**config.mk**
```make
export PLATFORM = ihp-sg13g2
export DESIGN_NAME = pipeline_hazard_ctrl
export DESIGN_NICKNAME = d
export VERILOG_FILES = /design/src/rtl/pipeline_hazard_ctrl.sv
export SDC_FILE = /design/constraint.sdc
export NUM_CORES = 1
export LEC_CHECK = 0
export BUFFER_PORTS_ARGS = -buffer_cell sg13g2_buf_2
export CORE_MARGIN = 20
export CORE_UTILIZATION = 59
export CTS_BUF_LIST = sg13g2_buf_4
export CTS_CLUSTER_SIZE = 7
export DETAILED_ROUTE_END_ITERATION = 10
export PLACE_DENSITY = 0.9
export SLEW_MARGIN = 20
export SYNTH_ARGS = -nofsm -noshare
export SYNTH_HDL_FRONTEND = slang
export SYNTH_SLANG_ARGS = --single-unit
```
**constraint.sdc**
```tcl
create_clock -name clk -period 2.2 [get_ports clk]
set_input_delay 0.22 -clock clk [delete_from_list [all_inputs] [get_ports clk]]
set_output_delay 0.22 -clock clk [all_outputs]
set_load 0.1 [all_outputs]
```
**src/rtl/pipeline_hazard_ctrl.sv**
```systemverilog
// Stall/flush scheduler for the 5-stage MIPS pipeline.
// Resolves load-use hazards, squashes IF/ID on a taken branch, freezes the
// pipeline while data memory is busy, and flags a sticky memory timeout.
module pipeline_hazard_ctrl #(
    parameter int MEM_TIMEOUT = 64,
    parameter int WAIT_W      = 8,
    parameter int CNT_W       = 16
) (
    input  logic             clk,
    input  logic             reset,
    input  logic             cpu_en,
    input  logic [4:0]       ID_rs,
    input  logic [4:0]       ID_rt,
    input  logic             ID_uses_rs,
    input  logic             ID_uses_rt,
    input  logic             EX_MemRead,
    input  logic [4:0]       EX_register_write_address,
    input  logic             branch_taken,
    input  logic             mem_req,
    input  logic             mem_ready,
    output logic             pc_en,
    output logic             IF_ID_en,
    output logic             IF_ID_flush,
    output logic             ID_EX_en,
    output logic             ID_EX_flush,
    output logic             EX_MEM_en,
    output logic             MEM_WB_en,
    output logic [CNT_W-1:0] stall_count,
    output logic [CNT_W-1:0] flush_count,
    output logic             error
);

    typedef enum logic [1:0] {
        RUN      = 2'd0,
        MEM_WAIT = 2'd1,
        ERROR    = 2'd2
    } state_t;

    state_t            state, state_next;
    logic [WAIT_W-1:0] wait_cnt, wait_next;
    logic              stall_inc, flush_inc, err_set;
    logic              do_run;
    logic              hazard, memstall;

    // Load-use hazard against a live (non-$0) destination, and a busy memory access.
    assign hazard = EX_MemRead && (EX_register_write_address != 5'd0) &&
                    ((ID_uses_rs && (ID_rs == EX_register_write_address)) ||
                     (ID_uses_rt && (ID_rt == EX_register_write_address)));
    assign memstall = mem_req && !mem_ready;

    // Next-state logic and zero-latency enable/flush decode.
    always_comb begin
        // NOTE: every output of this block gets a default first so no latch is inferred.
        state_next  = state;
        wait_next   = wait_cnt;
        stall_inc   = 1'b0;
        flush_inc   = 1'b0;
        err_set     = 1'b0;
        do_run      = 1'b0;
        pc_en       = 1'b0;
        IF_ID_en    = 1'b0;
        IF_ID_flush = 1'b0;
        ID_EX_en    = 1'b0;
        ID_EX_flush = 1'b0;
        EX_MEM_en   = 1'b0;
        MEM_WB_en   = 1'b0;

        // Held reset or a cleared run enable keeps every latch frozen.
        if (reset && cpu_en) begin
            case (state)
                RUN: begin
                    if (memstall) begin
                        state_next = MEM_WAIT;
                        wait_next  = WAIT_W'(1);
                        stall_inc  = 1'b1;
                    end else begin
                        do_run = 1'b1;
                    end
                end
                MEM_WAIT: begin
                    if (!mem_ready) begin
                        stall_inc = 1'b1;
                        if (wait_cnt == WAIT_W'(MEM_TIMEOUT)) begin
                            state_next = ERROR;
                            err_set    = 1'b1;
                        end else begin
                            wait_next = wait_cnt + 1'b1;
                        end
                    end else begin
                        // The ready cycle behaves like RUN minus the memory-stall rule.
                        state_next = RUN;
                        wait_next  = '0;
                        do_run     = 1'b1;
                    end
                end
                default: ; // ERROR: everything frozen until reset
            endcase

            if (do_run) begin
                if (hazard) begin
                    // Hold PC and IF/ID; a bubble enters EX. Any branch re-resolves after the stall.
                    ID_EX_en    = 1'b1;
                    ID_EX_flush = 1'b1;
                    EX_MEM_en   = 1'b1;
                    MEM_WB_en   = 1'b1;
                    stall_inc   = 1'b1;
                end else begin
                    pc_en       = 1'b1;
                    IF_ID_en    = 1'b1;
                    ID_EX_en    = 1'b1;
                    EX_MEM_en   = 1'b1;
                    MEM_WB_en   = 1'b1;
                    IF_ID_flush = branch_taken;
                    flush_inc   = branch_taken;
                end
            end
        end
    end

    // State, wait counter, saturating statistics and the sticky error flag.
    always_ff @(posedge clk or negedge reset) begin
        if (!reset) begin
            state       <= RUN;
            wait_cnt    <= '0;
            stall_count <= '0;
            flush_count <= '0;
            error       <= 1'b0;
        end else begin
            // NOTE: non-blocking assignments so every register samples pre-edge values.
            state    <= state_next;
            wait_cnt <= wait_next;
            if (stall_inc && (stall_count != '1)) stall_count <= stall_count + 1'b1;
            if (flush_inc && (flush_count != '1)) flush_count <= flush_count + 1'b1;
            if (err_set) error <= 1'b1;
        end
    end

endmodule
```
; ---- After elaboration in Yosys (flattened, before gate mapping)
; Cells that the tools add are included.
[totals]
wordCells = 65
register_bits = 43
[classes]
n_reduce_logical = 15
add_sub_neg = 3
n_eq_ne = 9
n_mux = 33
[op_table]
columns = cell, n
row1 = $add A16 B1 Y16 const B, 2
row2 = $ne A16 B16 Y1 const B, 2
row3 = $mux W8, 3
row4 = $mux W1, 23
row5 = $pmux W8 S2, 1
row6 = $eq A5 B5 Y1, 2
row7 = $add A8 B1 Y8 const B, 1
row8 = $eq A8 B7 Y1 const B, 1
row9 = $logic_and A1 B1 Y1, 8
row10 = $reduce_and A4 Y1, 2
row11 = $mux W2, 3
row12 = $ne A3 B3 Y1 const B, 2
row13 = $reduce_bool A5 Y1, 1
row14 = $pmux W1 S2, 2
row15 = $pmux W2 S2, 1
row16 = $eq A2 B1 Y1 const B, 1
row17 = $logic_not A2 Y1, 1
row18 = $ne A2 B2 Y1 const B, 1
row19 = $reduce_bool A2 Y1, 1
row20 = $logic_not A1 Y1, 1
row21 = $logic_or A1 B1 Y1, 1

; ---- Longest topological paths before layout
; Gate-level depths: netlist of run 1.
[logic_depth]
ltp_word = 8
ltp_mapped = 7
depth_no_buf = 6

; ---- Worst setup path after synthesis of run 1
; Ideal clock, no wire load.
[synth_path]
path_kind = input-to-output
start = input port cpu_en
end = output port pc_en
arrival_time_ns = 2.033
slack_ns = -0.053
cell_stages = 5
required_ns = 1.980
cell_sequence = nand3b_1 buf_2 a21oi_2 nor2b_1 buf_1
[synth_between]
elab_chain_cells = 2
[synth_lines]
columns = element, line
row1 = start: declaration, 11  ; input logic cpu_en,
row2 = $logic_and A1 B1 Y1, 69  ; if (reset && cpu_en) begin
row3 = $mux W1, --
row4 = end: declaration, 21  ; output logic pc_en,
; No other way between the ends.

; ---- Worst setup path in the final report of run 1
[layout_path]
start = register state[0]
end = output port IF_ID_flush
[layout_between]
elab_chain_cells = 5
elab_cells_between_ends = 6
cone_classes = eq/ne: 1 / mux: 4 / reduce/logical: 1
[layout_lines]
columns = element, line
row1 = start: declaration, 39  ; state_t state, state_next;
row2 = start signal: assignment, 130  ; state <= state_next;
row3 = $eq A2 B1 Y1 or $logic_not A2 Y1 (tied branches), 70  ; case (state)
row4 = $pmux W1 S2 (*), 70
row5 = $mux W1 (*), 69
row6 = $mux W1 (*), 99  ; if (do_run) begin
row7 = $mux W1 (*), 69
row8 = end: declaration, 23  ; output logic IF_ID_flush,
; Every way passes the cells marked *; elsewhere a longest branch is shown, timed or not. The select of a mux whose other input is x is not followed.

==> results of run 1 <==
## flip-flops by register name, summed over array words and instances, names as in the netlist
name	cells
state	2
error	1
flush_count	16
stall_count	16
wait_cnt	8
## cell type report
class / count / share of cell area (%)
clock inverters: 5 / 0.545
multi-input cells: 175 / 39.6
inverters: 13 / 1.42
clock buffers: 9 / 2.62
flip-flops and latches: 43 / 42.2
repair buffers: 78 / 13.6
## cells by family (layout without fill, tap and decap cells)
family          Yosys count  after routing  share of synthesized area [%]
compound gates           19             19                           4.59
xor+xnor                 41             41                           14.2
buf+inv                  19            105                           2.77
flops                    43             43                           50.2
mux                       5              5                           2.16
simple gates            110            110                           26.0
## metal layers
layer | GRT usage (%) | vias up
Metal1 | - | 1028
Metal2 | 17.2 | 854
Metal3 | 11.6 | 38
Metal4 | 0 | 0
Metal5 | 0 | -
## worst max-delay path: cells and delay by family, from the launching register on
kind,cells,cell delay [ns]
AND/OR/NAND/NOR,3,0.37
buffers and inverters,1,0.23
flip-flops,1,0.23
AO/OA/AOI/OAI,1,0.17
## worst max path at each step
| stage | from | endpoint | slack [ns] | cells past startpoint |
|---|---|---|---|---|
| floorplan | cpu_en | IF_ID_flush | 0.16 | 5 |
| global placement | EX_register_write_address[4] | flush_count[14] | 0.68 | 7 |
| detailed placement | EX_register_write_address[4] | flush_count[14] | 0.64 | 7 |
| CTS | state[1] | IF_ID_flush | 0.72 | 5 |
| global route | state[1] | IF_ID_flush | 0.61 | 5 |
| finish | state[0] | IF_ID_flush | 0.74 | 5 |
## per-stage QoR
stage / hold slack, ns / worst slack [ns] / utilization, % / power, mW
2_1_floorplan: 0.282 / 0.158 / - / 1.77
3_3_place_gp: 0.273 / 0.675 / 72.5 / 1.91
3_5_place_dp: 0.281 / 0.642 / 72.5 / 1.92
4_1_cts: 0.188 / 0.721 / 74.8 / 2.25
5_1_grt: 0.186 / 0.614 / 74.8 / 2.31
6_report: 0.199 / 0.743 / 74.8 / 2.24
## cell usage after synthesis (all sizes together)
cell	instances	share of area (%)
nor2b	3	0.65
xor2	19	6.6
or3	1	0.30
or4	3	1.1
mux2	5	2.2
nand4	9	2.3
a21o	3	0.91
inv	13	1.7
nor2	11	2.0
a22oi	2	0.52
buf	6	1.1
a21oi	5	1.2
dfrbpq	43	50
or2	5	1.1
nand2	14	2.4
xnor2	22	7.6
nor3	11	2.4
nor4	11	3.6
and4	5	1.7
and2	11	2.4
and3	3	0.91
nand3	17	3.7
nand3b	2	0.61
o21ai	9	1.9
nand2b	4	0.87
## where the power goes
group | internal (mW) | switching, mW | total, mW
clock | 0.157 | 0.171 | 0.328
combinational | 0.149 | 0.448 | 0.596
sequential | 1.22 | 0.0929 | 1.31
total | 1.52 | 0.712 | 2.24
==> metrics.txt, run 1 <==
Final setup viols=0; Die W=~120 µm; worst hold path depth=3; Min-Delay Path Class=input pin to flop; Post-Synthesis Cells=roughly 240; Synth cell types=30; leading cell types in the layout, fill and taps excluded=buf_2 (63), dfrbpq_1 (43), xnor2_1 (22); final instance area=4990 µm²; Layout fillers=~300; Antenna diodes=0; Yosys reg bits=43; worst skew pair latency=around 0.23 ns; critical setup path kind=flop to output port; Sum Neg Setup Slack=0 ns; worst reg2reg setup slack=0.80 ns; FF/Latch Area=about 2100 µm²; 1st-iter DRT viols=62; vias=roughly 1900; WL Metal2=around 4000 µm; TritonCTS Sinks=43; commonest non-fill, non-tap cell in the layout=buf_2; Setup Skew=between 0.005 and 0.006 ns; Slew @ Worst Pin=0.292 ns; net count after synthesis=261; final net count=between 300 and 400; Core Region=roughly 6700 µm²; CTS Buffer Depth=2; Max FO, Critical Path=8; clk root buf=buf_4; Detail Placement HPWL=a little over 6000 µm; Metal4 routed WL=about 170 µm; number of global-route vias before repair=around 1900; largest net degree at the start of global routing=9; TritonRoute pass-1 iters=4; Post-CTS Setup Inserts=0; max-slew violation count=0; RR Endpoint=stall_count[12]; io pins=64; dpl cells=309; fin crit period=1.46 ns; via/cell ratio=slightly below 6; CP arrival=1.24 ns; highest routed layer=Metal4; Overall Global Routing Usage=slightly above 7%; CP peak stage delay=~0.23 ns; Leakage Power=approximately 130 nW; Area Overhead vs Synth=19.0%; RSZ-0062 raised after global routing=no; crit share post-route=66.2%; Yosys warning total=1; syn avg cell area=around 18 µm²; CTS H-tree lvls=3; hold_sp=cpu_en; row count=21; worst vdd ir=between 5000 and 6000 µV; slowest CP cell=dfrbpq_1; gpl congestion=about 0.58; maxcap violations=0; residual DRC count=0; Routed Wire Length=around 7700 µm; slew margin rel.=about nine tenths; wire length on Metal3=~3500 µm; Finished Layout Cells=roughly 320; # resized after CTS=0; crit path capture type=output port; CP startpoint kind=flop; CP cell instances=or2_1 > a21oi_2 > nand2_1 > nor2_1 > buf_2; die height=~120 µm; global route overflow=0; CTS tree=built; status=completed; max-fanout violation count=0; antenna violations before repair=0; sequential area share after synthesis=between 50 and 60%; cell area after synthesis=around 4200 µm²; worst-case reg-to-reg path depth=6; # Taps=0; Post-CTS Hold Buffers=0; dpl cell area=about 4800 µm²; Peak Freq=roughly 0.69 GHz; share of cells above drive strength 1=between 20% and 30%; multi-input logic area=~2000 µm²; IO Port Bufs=between 60 and 70; CTS clock-pin slew for the worst setup and hold paths=0.05 ns; final hold viol count=0; FF-to-FF Start=stall_count[1]; Routed WL per cell=approximately 24 µm; first-pass GRT wire length=between 10000 and 15000 µm; power density over the cells=between 400 and 500 nW/µm²; die area=approximately 15000 µm²; Post-DRT Antenna Nets=0; hold endpoint=state[1]; Critical Path RT=around 2.0 ns; Initial Util=a little over three fifths; total CTS buffers=9
(Power assumes the default switching activity.)
==> run 2: changes to the inputs <==
ABC_AREA = 1   (was default)
CORE_UTILIZATION = 56   (was 59)
PLACE_DENSITY = 0.85   (was 0.9)
clock period = 1.46 ns   (was 2.2 ns; I/O delays follow)
==> metrics.txt, run 2 <==
fin crit period=around 1.6 ns; Initial Util=58.7% (was 62.9%); Final setup viols=31 (was 0); Slew @ Worst Pin=0.263 ns (was 0.292 ns); hold endpoint=error (was state[1]); Die W=131 µm (was 124 µm); number of global-route vias before repair=2752 (was 1927); residual DRC count=0 (unchanged); Min-Delay Path Class=input pin to flop (unchanged); FF-to-FF Start=stall_count[0] (was stall_count[1]); slew margin rel.=89.5% (was 88.4%); Peak Freq=about 0.63 GHz; Finished Layout Cells=516 (was 323); Layout fillers=295 (unchanged); share of cells above drive strength 1=32.0% (was 24.5%); Detail Placement HPWL=7340 µm (was 6180 µm); Area Overhead vs Synth=39.7% (was 19.0%); TritonRoute pass-1 iters=4 (unchanged); worst skew pair latency=0.23 ns (about the same); CTS tree=built (unchanged); net count after synthesis=349 (was 261); Post-DRT Antenna Nets=0 (unchanged); slowest CP cell=dfrbpq_2 (was dfrbpq_1); RR Endpoint=stall_count[1] (was stall_count[12]); leading cell types in the layout, fill and taps excluded=buf_1 (108), buf_2 (64), nand2_2 (48) (was buf_2 (63), dfrbpq_1 (43), xnor2_1 (22)); sequential area share after synthesis=45.7% (was 50.2%); Regs by FF count=flush_count x16, stall_count x16, wait_cnt x8 (unchanged); CTS clock-pin slew for the worst setup and hold paths=0.05 ns (about the same); Synth cell types=27 (was 30); power density over the cells=534 nW/µm² (was 448 nW/µm²); max-fanout violation count=0 (unchanged); CP peak stage delay=0.20 ns (was 0.23 ns); IO Port Bufs=63 (unchanged); CP cell instances=nand2_2 > nor3_2 > nand4_1 > nor3_2 > nand4_1 > nor3_2 > nand3_1 > buf_4 > buf_8 > nand3_1 > nand2_1 (was or2_1 > a21oi_2 > nand2_1 > nor2_1 > buf_2); main area contributors after synthesis=dfrbpq_1 (46%), nand2_1 (9.6%), nand2_2 (6.6%) (was dfrbpq_1 (50%), xnor2_1 (7.6%), xor2_1 (6.6%)); most common cell in the synthesized netlist=nand2_1 (was dfrbpq_1); Synth top area share=45.7% (was 50.2%); first-pass GRT wire length=17400 µm (was 12200 µm); CTS H-tree lvls=3 (unchanged); final hold viol count=0 (unchanged); Hold WS=0.124 ns (was 0.199 ns); 1st-iter DRT viols=191 (was 62); die height=131 µm (was 124 µm); hold_sp=cpu_en (unchanged); max-slew violation count=0 (unchanged); dpl cells=417 (was 309); via/cell ratio=5.55 (was 5.94); syn avg cell area=14.2 µm² (was 17.7 µm²); final net count=535 (was 344); worst-case reg-to-reg path depth=11 (was 6); Critical Path Most Common Cell=nor3_2; final instance area=6440 µm² (was 4990 µm²); Overall Global Routing Usage=8.88% (was 7.05%); Setup Skew=0.00855 ns (was 0.00563 ns); CP delay by family, top=simple AND/OR/NAND/NOR gates (unchanged); clk root buf=buf_4 (unchanged); total CTS buffers=9 (unchanged); Yosys reg bits=43 (unchanged); crit share post-route=109%; CP Buf/Inv Count=2 (was 1); # Taps=0 (unchanged); Antenna diodes=0 (unchanged); maxcap violations=0 (unchanged); total power draw=3.44 mW (was 2.24 mW); Core Region=7850 µm² (was 6670 µm²); vias=2866 (was 1920); RSZ-0062 raised after global routing=yes (was no); worst hold path depth=3 (unchanged); row count=23 (was 21); Post-Synthesis Cells=325 (was 237); CP startpoint kind=flop (unchanged); post-synth top area cell=dfrbpq_1 (unchanged); Critical Path RT=1.57 ns (was 1.98 ns); worst reg2reg setup slack=-0.14 ns (was 0.80 ns); commonest non-fill, non-tap cell in the layout=buf_1 (was buf_2); global route overflow=0 (unchanged); die area=17100 µm² (was 15500 µm²); antenna violations before repair=0 (unchanged); Most used DFF post-synth=dfrbpq_1 (unchanged); gpl congestion=0.520 (was 0.585); dpl cell area=5470 µm² (was 4830 µm²); post-layout util=82.1% (was 74.8%); io pins=64 (unchanged); cell area after synthesis=4610 µm² (was 4190 µm²); largest net degree at the start of global routing=9 (unchanged); Max FO, Critical Path=6 (was 8); worst vdd ir=5450 µV (was 5840 µV); Routed Wire Length=11400 µm (was 7660 µm); Routed WL per cell=22.1 µm (was 23.7 µm); Leakage Power=137 nW (was 133 nW); Yosys warning total=1 (unchanged); TritonCTS Sinks=43 (unchanged); CTS Buffer Depth=2 (unchanged); status=complete, but fails checks (was completed); CP arrival=1.70 ns (was 1.24 ns); violations in the final reports=setup timing; critical setup path kind=flop to flop (was flop to output port); crit path capture type=flop (was output port); synth cell count leaders=nand2_1 (61), dfrbpq_1 (43), inv_1 (40) (was dfrbpq_1 (43), xnor2_1 (22), xor2_1 (19)); Final WS setup=-0.136 ns (was 0.743 ns)
[run 2: cell types whose count changed in the layout (fill, tap and decap cells not counted), sizes merged, moves of 13 or more]
| cell | before | now |
|---|---|---|
| buf | 87 | 193 |
| inv | 18 | 47 |
| nand2 | 14 | 89 |
| nand3 | 17 | 32 |
| nor2 | 11 | 36 |
| xnor2 | 22 | 9 |
[run 2: worst max path at each step]
stage | from | endpoint | slack, ns | depth (start not counted)
CTS | stall_count[0] | stall_count[5] | -0.06 | 12
global route | flush_count[1] | flush_count[5] | -0.23 | 15
finish | stall_count[0] | stall_count[1] | -0.14 | 11
global placement | EX_register_write_address[4] | stall_count[11] | 0.07 | 15
detailed placement | stall_count[1] | stall_count[8] | -0.03 | 11
floorplan | flush_count[0] | flush_count[9] | -0.29 | 15
[run 2: per-layer routing]
| metal | share of wire (%) | wire (µm) | GRT usage, % | vias up |
|---|---|---|---|---|
| Metal1 | - | - | - | 1453 |
| Metal2 | 58 | 6650 | 25.1 | 1313 |
| Metal3 | 37 | 4250 | 12.0 | 100 |
| Metal4 | 4.4 | 506 | 0.165 | 0 |
| Metal5 | 0 | 0 | 0 | - |
[run 2: per-stage QoR]
step                      TNS (ns)  setup WS [ns]
after CTS                   -0.690        -0.0559
after global placement           0         0.0712
after detailed placement    -0.327        -0.0337
after floorplan              -7.29         -0.294
after global routing         -6.01         -0.234
final                        -2.88         -0.136
[run 2: what timing repair did]
| item | 4_1_cts | 5_1_grt |
|---|---|---|
| endpoints found under the hold margin | 0 | 0 |
| endpoints found under the setup margin | 28 | 33 |
| setup buffers | 78 | 10 |
| gates resized for setup | 14 | 19 |
| pin swaps | 8 | 26 |
| hold buffers | 0 | 0 |
[run 2: layout make-up]
type / count / area (µm²) / share of cell area (%)
clock buffers: 9 / 131 / 2.03
clock inverters: 7 / 38.1 / 0.592
inverters: 40 / 227 / 3.52
multi-input cells: 233 / 2290 / 35.6
flip-flops and latches: 43 / 2130 / 33.1
repair buffers: 184 / 1620 / 25.2
[run 2: power breakdown]
group | switching, mW | internal [mW] | total (mW)
sequential | 0.0654 | 1.80 | 1.86
clock | 0.276 | 0.241 | 0.517
combinational | 0.735 | 0.324 | 1.06
[run 2: worst register-to-register path: stages, from the launching register on]
cell and delay (ns):
dfrbpq_2 0.20, nand2_2 0.06, nor3_2 0.12, nand4_1 0.18, nor3_2 0.15, nand4_1 0.19, nor3_2 0.13, nand3_1 0.12
buf_4 0.12, buf_8 0.09, nand3_1 0.05, nand2_1 0.06
[run 2: cells by family (layout without fill, tap and decap cells)]
| kind of cell | Yosys count | after routing | share of synthesized area, % |
|---|---|---|---|
| xor+xnor | 19 | 19 | 5.99 |
| buf+inv | 49 | 240 | 7.01 |
| flops | 43 | 43 | 45.7 |
| simple gates | 195 | 195 | 37.1 |
| compound gates | 18 | 18 | 3.82 |
| mux | 1 | 1 | 0.394 |
